$ cat src/rtl/fetch_pkg.sv
// Shared fetch-stage types and PC-select encodings.
// Latency: n/a (types, constants and a pure helper only).
// Backpressure: n/a.
package fetch_pkg;

  typedef enum logic [1:0] {
    REQ     = 2'd0,
    WAIT    = 2'd1,
    DISCARD = 2'd2
  } fetch_state_t;

  // PC-select codes driven by execute; 2'b11 behaves like sequential.
  localparam logic [1:0] PCSRC_SEQ    = 2'b00;
  localparam logic [1:0] PCSRC_TARGET = 2'b01;
  localparam logic [1:0] PCSRC_JALR   = 2'b10;

  localparam logic [31:0] NOP_INSTR = 32'h0000_0013;

  // True when execute is steering fetch away from the sequential path.
  function automatic logic is_redirect(input logic [1:0] pcsrc);
    case (pcsrc)
      PCSRC_TARGET, PCSRC_JALR: return 1'b1;
      PCSRC_SEQ:                return 1'b0;
      default:                  return 1'b0;
    endcase
  endfunction

endpackage

$ cat src/rtl/fetch_skid_buffer.sv
// One-entry {instr, pc, valid} holding register parking a response while decode is stalled.
// Latency: a load is visible on the outputs after one edge.
// Backpressure: none internally; the owner stops issuing fetches while the entry is valid.
module fetch_skid_buffer
  import fetch_pkg::*;
#(
  parameter int WIDTH = 32
) (
  input  logic             clk,
  input  logic             rst,
  input  logic             load,
  input  logic             drain,
  input  logic             clear,
  input  logic [31:0]      load_instr,
  input  logic [WIDTH-1:0] load_pc,
  output logic [31:0]      instr,
  output logic [WIDTH-1:0] pc,
  output logic             valid
);

  // Clear (redirect) wins over load, load wins over drain.
  always_ff @(posedge clk or posedge rst) begin
    if (rst) begin
      valid <= 1'b0;
      instr <= NOP_INSTR;
      pc    <= '0;
    end else if (clear) begin
      valid <= 1'b0;
    end else if (load) begin
      valid <= 1'b1;
      instr <= load_instr;
      pc    <= load_pc;
    end else if (drain) begin
      valid <= 1'b0;
    end
  end

endmodule

$ cat src/rtl/fetch_ctrl.sv
// Fetch sequencer: owns pcf, issues one imem request at a time, fills the IF/ID register.
// Latency: request accepted at edge t, response in cycle t+k -> instrd valid after edge t+k.
// Backpressure: holds request until imem_req_ready; a stalled decode parks one response in the skid.
module fetch_ctrl
  import fetch_pkg::*;
#(
  parameter int               WIDTH    = 32,
  parameter logic [WIDTH-1:0] RESET_PC = '0
) (
  input  logic             clk,
  input  logic             rst,
  input  logic [1:0]       pcsrce,
  input  logic [WIDTH-1:0] pctargete,
  input  logic [WIDTH-1:0] aluresulte,
  input  logic             stall_lu,
  output logic             imem_req_valid,
  input  logic             imem_req_ready,
  output logic [WIDTH-1:0] imem_addr,
  input  logic             imem_rsp_valid,
  input  logic [31:0]      imem_rsp_data,
  output logic [31:0]      instrd,
  output logic [WIDTH-1:0] pcd,
  output logic             validd,
  output logic             flushd,
  output logic             flushe
);

  localparam logic [WIDTH-1:0] PC_STEP  = WIDTH'(4);
  localparam logic [WIDTH-1:0] LSB_MASK = ~WIDTH'(1);

  fetch_state_t     state_q;
  fetch_state_t     state_d;
  logic [WIDTH-1:0] pcf;
  logic [WIDTH-1:0] req_pc;
  logic [WIDTH-1:0] redir_pc;
  logic             redir;
  logic             accept;
  logic             deliver;

  logic [31:0]      skid_instr;
  logic [WIDTH-1:0] skid_pc;
  logic             skid_valid;
  logic             skid_load;
  logic             skid_drain;

  assign redir     = is_redirect(pcsrce);
  assign redir_pc  = (pcsrce == PCSRC_TARGET) ? pctargete : (aluresulte & LSB_MASK);
  assign flushd    = redir;
  assign flushe    = redir;
  assign imem_addr = pcf;
  assign accept    = imem_req_valid & imem_req_ready;

  // A response delivered while decode is stalled is parked; it leaves when the stall drops.
  assign skid_load  = deliver & stall_lu;
  assign skid_drain = !redir & !stall_lu & skid_valid;

  fetch_skid_buffer #(
    .WIDTH(WIDTH)
  ) u_skid (
    .clk        (clk),
    .rst        (rst),
    .load       (skid_load),
    .drain      (skid_drain),
    .clear      (redir),
    .load_instr (imem_rsp_data),
    .load_pc    (req_pc),
    .instr      (skid_instr),
    .pc         (skid_pc),
    .valid      (skid_valid)
  );

  // FSM state register.
  always_ff @(posedge clk or posedge rst) begin
    if (rst) state_q <= REQ;
    else     state_q <= state_d;
  end

  // Next state, request valid and response delivery; a redirect turns any in-flight fetch stale.
  always_comb begin
    state_d        = state_q;
    imem_req_valid = 1'b0;
    deliver        = 1'b0;
    case (state_q)
      REQ: begin
        imem_req_valid = !skid_valid && !rst;
        if (imem_req_valid && imem_req_ready) state_d = redir ? DISCARD : WAIT;
      end
      WAIT: begin
        if (imem_rsp_valid) begin
          deliver = !redir;
          state_d = REQ;
        end else if (redir) begin
          state_d = DISCARD;
        end
      end
      DISCARD: begin
        if (imem_rsp_valid) state_d = REQ;
      end
      default: state_d = REQ;
    endcase
  end

  // PC register: redirect beats the sequential step; req_pc tags the outstanding response.
  always_ff @(posedge clk or posedge rst) begin
    if (rst) begin
      pcf    <= RESET_PC;
      req_pc <= '0;
    end else begin
      if (redir)       pcf <= redir_pc;
      else if (accept) pcf <= pcf + PC_STEP;
      if (accept) req_pc <= pcf;
    end
  end

  // IF/ID register: redirect kills, stall holds, otherwise skid first, then fresh response, else bubble.
  always_ff @(posedge clk or posedge rst) begin
    if (rst) begin
      validd <= 1'b0;
      instrd <= '0;
      pcd    <= '0;
    end else if (redir) begin
      validd <= 1'b0;
    end else if (!stall_lu) begin
      if (skid_valid) begin
        validd <= 1'b1;
        instrd <= skid_instr;
        pcd    <= skid_pc;
      end else if (deliver) begin
        validd <= 1'b1;
        instrd <= imem_rsp_data;
        pcd    <= req_pc;
      end else begin
        validd <= 1'b0;
      end
    end
  end

endmodule
$ cat config.mk
export PLATFORM = ihp-sg13g2
export DESIGN_NAME = fetch_ctrl
export DESIGN_NICKNAME = d
export VERILOG_FILES = /design/src/rtl/fetch_pkg.sv /design/src/rtl/fetch_skid_buffer.sv /design/src/rtl/fetch_ctrl.sv
export SDC_FILE = /design/constraint.sdc
export NUM_CORES = 1
export LEC_CHECK = 0
export ABC_AREA = 1
export BUFFER_PORTS_ARGS = -buffer_cell sg13g2_buf_2
export CAP_MARGIN = 20
export CORE_MARGIN = 17
export CORE_UTILIZATION = 45
export CTS_CLUSTER_DIAMETER = 40
export CTS_CLUSTER_SIZE = 5
export DETAILED_ROUTE_END_ITERATION = 10
export HOLD_SLACK_MARGIN = 0.05
export PLACE_DENSITY = 0.75
export SETUP_SLACK_MARGIN = 0.1
export SYNTH_ARGS = -nofsm -noshare
export SYNTH_HDL_FRONTEND = slang
export SYNTH_SLANG_ARGS = --single-unit
$ cat constraint.sdc
create_clock -name clk -period 5.4 [get_ports clk]
set_clock_uncertainty 0.2 [all_clocks]
set_input_delay 0.81 -clock clk [delete_from_list [all_inputs] [get_ports clk]]
set_output_delay 0.81 -clock clk [all_outputs]
set_load 0.05 [all_outputs]
==> results of run 1 <==
-- path summary, 6_finish.rpt --
check | to | slack, ns | startpoint | depth (start not counted)
worst max-delay path | imem_addr[31] | 2.13 | imem_addr[2] | 14
worst min-delay path | u_skid.pc[26] | 0.09 | u_skid.pc[26] | 2
worst max register to register | imem_addr[31] | 2.13 | imem_addr[2] | 14
worst min register to register | u_skid.pc[26] | 0.09 | u_skid.pc[26] | 2
max in group asynchronous | req_pc[14] | 3.01 | rst | 8
min in group asynchronous | instrd[0] | 0.55 | rst | 2
-- report_power, final --
group          switching, mW  internal (mW)
Clock                  0.441          0.881
Sequential             0.217           2.81
Combinational          0.940          0.463
Total                   1.60           4.15
-- Yosys cell counts --
cell | count | share of area [%]
sg13g2_nand2_2 | 1 | 0.067
sg13g2_nor2_2 | 1 | 0.067
sg13g2_and3_1 | 3 | 0.23
sg13g2_a21o_1 | 1 | 0.078
sg13g2_buf_1 | 60 | 2.7
sg13g2_nor2_1 | 19 | 0.85
sg13g2_nand3_1 | 30 | 1.7
sg13g2_nand4_1 | 6 | 0.40
sg13g2_inv_1 | 113 | 3.8
sg13g2_nor3_2 | 5 | 0.50
sg13g2_buf_4 | 1 | 0.089
sg13g2_nand2b_1 | 1 | 0.056
sg13g2_nand2_1 | 194 | 8.7
sg13g2_nor2b_1 | 1 | 0.056
sg13g2_dfrbpq_1 | 196 | 59
sg13g2_o21ai_1 | 172 | 9.6
sg13g2_a221oi_1 | 23 | 2.1
sg13g2_a21oi_2 | 1 | 0.089
sg13g2_a22oi_1 | 32 | 2.1
sg13g2_nor3_1 | 4 | 0.22
sg13g2_mux2_1 | 61 | 6.8
sg13g2_a21oi_1 | 15 | 0.84
-- state kept, by name, indices dropped and copies added (netlist names) --
register,flops
instrd,32
imem_addr,32
state_q,2
u_skid.instr,32
u_skid.valid,1
validd,1
u_skid.pc,32
req_pc,32
pcd,32
-- per-layer routing --
layer	routed length [µm]	up-vias
Metal5	17	-
Metal1	-	3929
Metal3	14300	118
Metal2	18200	3318
Metal4	581	2
-- metrics by stage --
step / instance area (µm²) / total power [mW]
6_report: 20000 / 5.75
3_3_place_gp: 18500 / 4.40
3_5_place_dp: 18500 / 4.45
2_1_floorplan: 16300 / 4.00
4_1_cts: 20000 / 5.78
5_1_grt: 20000 / 5.99
-- cells by family (layout without fill, tap and decap cells) --
| family | Yosys count | in the layout | synth area share (%) |
|---|---|---|---|
| buf+inv | 174 | 480 | 6.55 |
| mux | 61 | 61 | 6.81 |
| compound gates | 244 | 244 | 14.8 |
| simple gates | 265 | 265 | 12.8 |
| flops | 196 | 196 | 59.1 |
-- area by class of cell --
class | instances | area share [%]
Timing Repair Buffer | 314 | 13.2
Inverter | 113 | 3.08
Sequential cell | 196 | 48.1
Clock buffer | 49 | 7.53
Clock inverter | 4 | 0.109
Multi-Input combinational cell | 570 | 28.0
-- tightest hold or removal path, cell delays in order (launching register included) --
cell             delay [ns]
sg13g2_dfrbpq_1        0.18
sg13g2_nand2_1         0.04
sg13g2_o21ai_1         0.04
==> run summary, run 1 <==
The utilization after layout came out at 56.9%. For the largest net degree at the start of global routing, the log shows 17. The cell leakage power is 1080 nW, and the data arrival time of the critical path is 3.31 ns.

The clock edge transition at the registers on the reported setup and hold paths was 0.03 ns; the cell row count was 49. Summing all flip-flop and latch instances after layout gives 0.00960 mm². 203 I/O pins were placed. For the placeable core region, the log shows 0.0351 mm². The run gives 0 as the count of buffers added by post-CTS timing repair for setup. The Metal3 track demand over resource was 13.5%; the number of nets with antenna violations after detailed routing was 0.

In this run the tightest slew margin relative to its limit is 81.5%. The y dimension of the die is 224 µm, and the max-fanout violation count is 1. The flow ran to the end, but the final reports show violations. The critical path goes through nand3_1 -> nor3_2 -> nand4_1 -> nor3_2 -> nand4_1 -> nor3_2 -> nand4_1 -> nor3_2 -> nand4_1 -> nor3_2 -> nand3_1 -> nand2_1 -> nand3_1 -> a21oi_2.

The multi-input combinational cells in the finished layout cover a total of 0.00559 mm². The logs give 422 for the iteration-0 DRC count of the detailed router and 0.37 ns for the worst-skew pair later-pin latency. Leaving out fill and tap cells, the most frequent cell in the layout is sg13g2_buf_2.

The post-synthesis sequential element count is 196, and the count of unresolved DRC violations after routing is 0. Time the final worst path needs with I/O delays and setup: 3.27 ns. For this run, global-route usage on Metal4 was measured as 0%. STA classifies the critical path startpoint as a flip-flop. The most numerous cell type found on the critical path is sg13g2_nor3_2.

The cell area that synthesis handed to floorplanning was 0.0163 mm². The ratio of cells with drive above 1 in the final layout was 20.7%. The run gives 940 as the synthesized netlist cell count. Setup repair after global routing left no endpoint under its margin. In the final design database the tool counted 1347 nets. The number of synthesis warnings is 1. Wire length per cell: 26.6 µm. Routability-driven placement congestion ratio: 0.555. At the pin with the least slew margin, the transition time is 0.463 ns.

By startpoint and endpoint, the worst setup path is classified as flip-flop to flip-flop. For the total number of clock tree sinks, the log shows 196. Synthesis produced a netlist with a net count of 1043. The port buffer count was 201. The first TritonRoute pass finished after 5 iterations. The least setup slack across all paths after layout is 2.13 ns, and the deepest level of the CTS H-tree is 5. The overall overflow remaining after global route was 0. The run gives 0 as the tap cell count.

The critical path contains buffers and inverters numbering 0 combined. The filler-free cell count of the finished design was 1246. For this run, the total global-route usage over all layers was measured as 8.72%. Using the TritonRoute via totals, the vias-per-cell ratio works out to 5.91.

From left edge to right edge, the die measures 224 µm. The final number of setup-violating endpoints is 0. The worst setup path is captured at a flip-flop. Across the VDD grid, the largest voltage drop is 6.86 mV. The power density over the cells is 288 mW/mm², and the worst hold slack is 0.0884 ns. The antenna diode count was 0. Max-cap violations in this run came to 0. For this design, the CTS-stage hold fixing added 0 buffers. The count of final max-slew check failures is 0. The total clock buffers created by CTS is 49, and the starting utilization of the core area is 46.3%.

The first global-routing pass estimated 51.6 mm of wire. The largest individual stage delay along the critical path comes from the cell sg13g2_nand4_1. Along the worst path, the maximum fanout reaches 6.

The detailed-route wire length was 33.1 mm; the count of cell types in the netlist was 22. Once placement completed, the tool counted placed cells totaling 1193. For the worst setup path, the data required time is 5.44 ns. Compared with the post-synthesis result, the final layout area differs by 22.9%. For the setup TNS, the log shows 0 ns. Grouping stages by cell kind, the critical path spends the most delay in simple AND/OR/NAND/NOR gates.

The sequential share of the synthesized area is 59.1%, and the HPWL after detailed placement is 26.2 mm. The number of global-route vias before repair is 7586, and the number of gates resized after CTS is 0. TritonCTS built the clock tree. Path type of the worst min-delay path: flip-flop to flip-flop.

The checks that failed: max-fanout violations. The initial antenna violation count is 0, and the fraction of Metal2 tracks used by global routing is 22.4%. The layout filler cell count is 1850.

Counting along the longest clock path gives a buffer depth of 3. The per-instance average area after synthesis works out to 17.3 µm². The fmax was 0.306 GHz; the post-route clock period utilization was 60.6%. Worst-case setup slack after placement: 2.08 ns.

Metal2 is the most crowded layer. The number of hold violations in the final report is 0, and the full die area is 0.0502 mm². For this run, the slowest stage of the critical path takes 0.30 ns. The tree is rooted in a sg13g2_buf_8.

The library cells used most frequently in the layout, excluding fill and tap cells, are 201 x sg13g2_buf_2, 196 x sg13g2_dfrbpq_1, 194 x sg13g2_nand2_1. Summing over every cut layer, the via total after detailed routing is 7367.
Power figures use the tool's default switching activity.
==> run 2: changes to the inputs <==
- clock period: 5.4 -> 2.7 ns (I/O delays scaled with it)
==> run summary, run 2 (same netlist as run 1, synthesis figures left out) <==
The routed layout has 7950 vias. In this run the remaining antenna-violating nets after routing total 0. The most common cell after layout, fill and taps aside was sg13g2_buf_2. Hold is met by 0.0847 ns.

The core region is 0.0351 mm². The clock edge transition at the registers on the reported setup and hold paths was 0.03 ns; the time the final worst path needs with I/O delays and setup was 2.74 ns. The worst hold path passes through 3 cells. The worst-case reg-to-reg path depth works out to 28.

In this run the critical register-to-register path is launched from imem_addr[2]. The worst endpoint required time was 2.74 ns. Detailed placement ended at an HPWL of 26.7 mm.

At the end of the flow the core is filled with cells to 60.0%. The most numerous cell type found on the critical path is sg13g2_buf_2. Summed over all layers, the global routing overflow is 0. Final number of setup-violating endpoints: 3. Summed over all failing endpoints, the final setup total negative slack is -0.103 ns. The nature of the critical path endpoint is a flip-flop.

The worst-skew pair later-pin latency is 0.37 ns. Path type of the worst min-delay path: primary input to flip-flop. The post-route clock period utilization was 101%; the number of global-route vias before repair was 8077. The flow ran to the end, but the final reports show violations. The run gives 1040 nW as the cell leakage power. Largest net degree at the start of global routing: 17.

The final reports fail on max-fanout violations, negative setup slack. In this run the core area contains 49 standard-cell rows. The worst register-to-register path ends at imem_addr[14].

Global routing used 9.23% of the available tracks. Across the run, the number of max-cap violations was 0. The worst pin sits at a relative slew slack of 86.0%.

For the highest ir drop seen on vdd, the log shows 9.18 mV. The die width is 224 µm. After detailed routing, the average wire length per cell comes to 26.8 µm. Buffers placed on the I/O ports in this run total 201. The number of clock buffers added by TritonCTS is 49.

Max-fanout violation count: 1. The tools report the cell chosen for the clock root as sg13g2_buf_8. Tap cell count: 0. The kind of critical path is flip-flop to flip-flop. Based on the critical path, the design can be clocked at up to 0.365 GHz. At the placement stage, the worst setup path has a slack of -0.152 ns.

The repair_antennas step left the layout with diodes totalling 0. The maximum fanout count along the critical path is 4, and the ratio of cells with drive above 1 in the final layout is 22.1%. The wire length of the first global-routing pass is 54.9 mm.

Dividing the detail-routed via count by the number of cells gives 5.95. The power density over the cells was 549 mW/mm². The initial antenna violation count was 0.

The destination of the worst hold path was imem_addr[24]. The delay of the slowest cell on the worst path was 0.19 ns; the data arrival time of the critical path was 2.78 ns. The die covers 0.0502 mm².

In this run, the number of DRC markers left after iteration 0 of detailed routing was 381. Once the floorplan was initialized, standard cells occupied 46.3% of the core. TritonCTS built the clock tree. From bottom edge to top edge, the die measures 224 µm. The slowest stage of the critical path belongs to the cell sg13g2_dfrbpq_2. The logs give 196 for the total number of clock tree sinks and 1437 for the number of nets in the final layout. The worst register-to-register path has a setup slack of -0.04 ns.

The area added between synthesis and finish works out to 29.7%. Filler-free cell count of the finished design: 1337. STA classifies the critical path startpoint as a flip-flop. Number of buffers between clock root and the deepest sink: 3.

At the pin with the least slew margin, the transition time is 0.350 ns. The logs give 5 for the deepest level of the CTS H-tree and 0 for the number of hold violations in the final report. Setup repair after global routing could not meet its margin everywhere. The count of final max-slew check failures came out at 0. The startpoint identified for the worst hold timing path is aluresulte[24]. The routability-driven placement congestion ratio came out at 0.541.

In the layout the commonest cells are 224 x sg13g2_buf_2, 192 x sg13g2_dfrbpq_1, 190 x sg13g2_nand2_1. For the detailed-route wire length, the log shows 35.8 mm. The count of unresolved DRC violations after routing was 0. Before antenna repair, the detailed router went through 5 iterations. 203 I/O pins were placed. The placed cell count is 1207.

For the least setup slack across all paths after layout, the log shows -0.0388 ns.
-- run 2: worst max-delay path by stage --
stage,to,start,cells after the start
after detailed placement,imem_addr[31],imem_addr[2],14
final,imem_addr[14],imem_addr[2],28
after floorplan,imem_addr[31],imem_addr[2],14
after global placement,imem_addr[31],imem_addr[3],14
after global routing,imem_addr[14],imem_addr[2],28
after CTS,imem_addr[29],imem_addr[3],16
-- run 2: worst max-delay path, delay by kind of cell (launching register included) --
kind,cells,cell delay [ns]
flops,1,0.19
compound gates,1,0.07
simple gates,7,0.66
buf+inv,20,1.48
-- run 2: area by class of cell --
class,count,area [µm²]
flip-flops and latches,196,9610
clock inverters,4,21.8
multi-input cells,570,5620
repair buffers,404,3700
clock buffers,50,1510
fillers,1783,14000
inverters,113,626
-- run 2: where the power goes --
| group | internal, mW | switching [mW] |
|---|---|---|
| combinational | 0.968 | 1.93 |
| clock | 1.77 | 0.877 |
| sequential | 5.62 | 0.422 |
-- run 2: metrics by stage --
step	total power, mW	area (µm²)
6_report	11.6	21100
5_1_grt	12.1	21100
4_1_cts	11.6	20900
3_5_place_dp	8.92	18600
3_3_place_gp	8.83	18600
2_1_floorplan	7.97	16300
-- run 2: repair_timing --
action | CTS | global route
setup buffers | 26 | 12
resized for setup | 0 | 25
pin swaps | 9 | 11
setup endpoints to repair | 6 | 13
endpoints found under the hold margin | 36 | 0
hold buffers | 38 | 0
-- run 2: routing by layer --
layer	global-route usage, %	wire (µm)
Metal3	14.3	15300
Metal4	0.0870	1080
Metal5	0	0
Metal2	23.6	19500
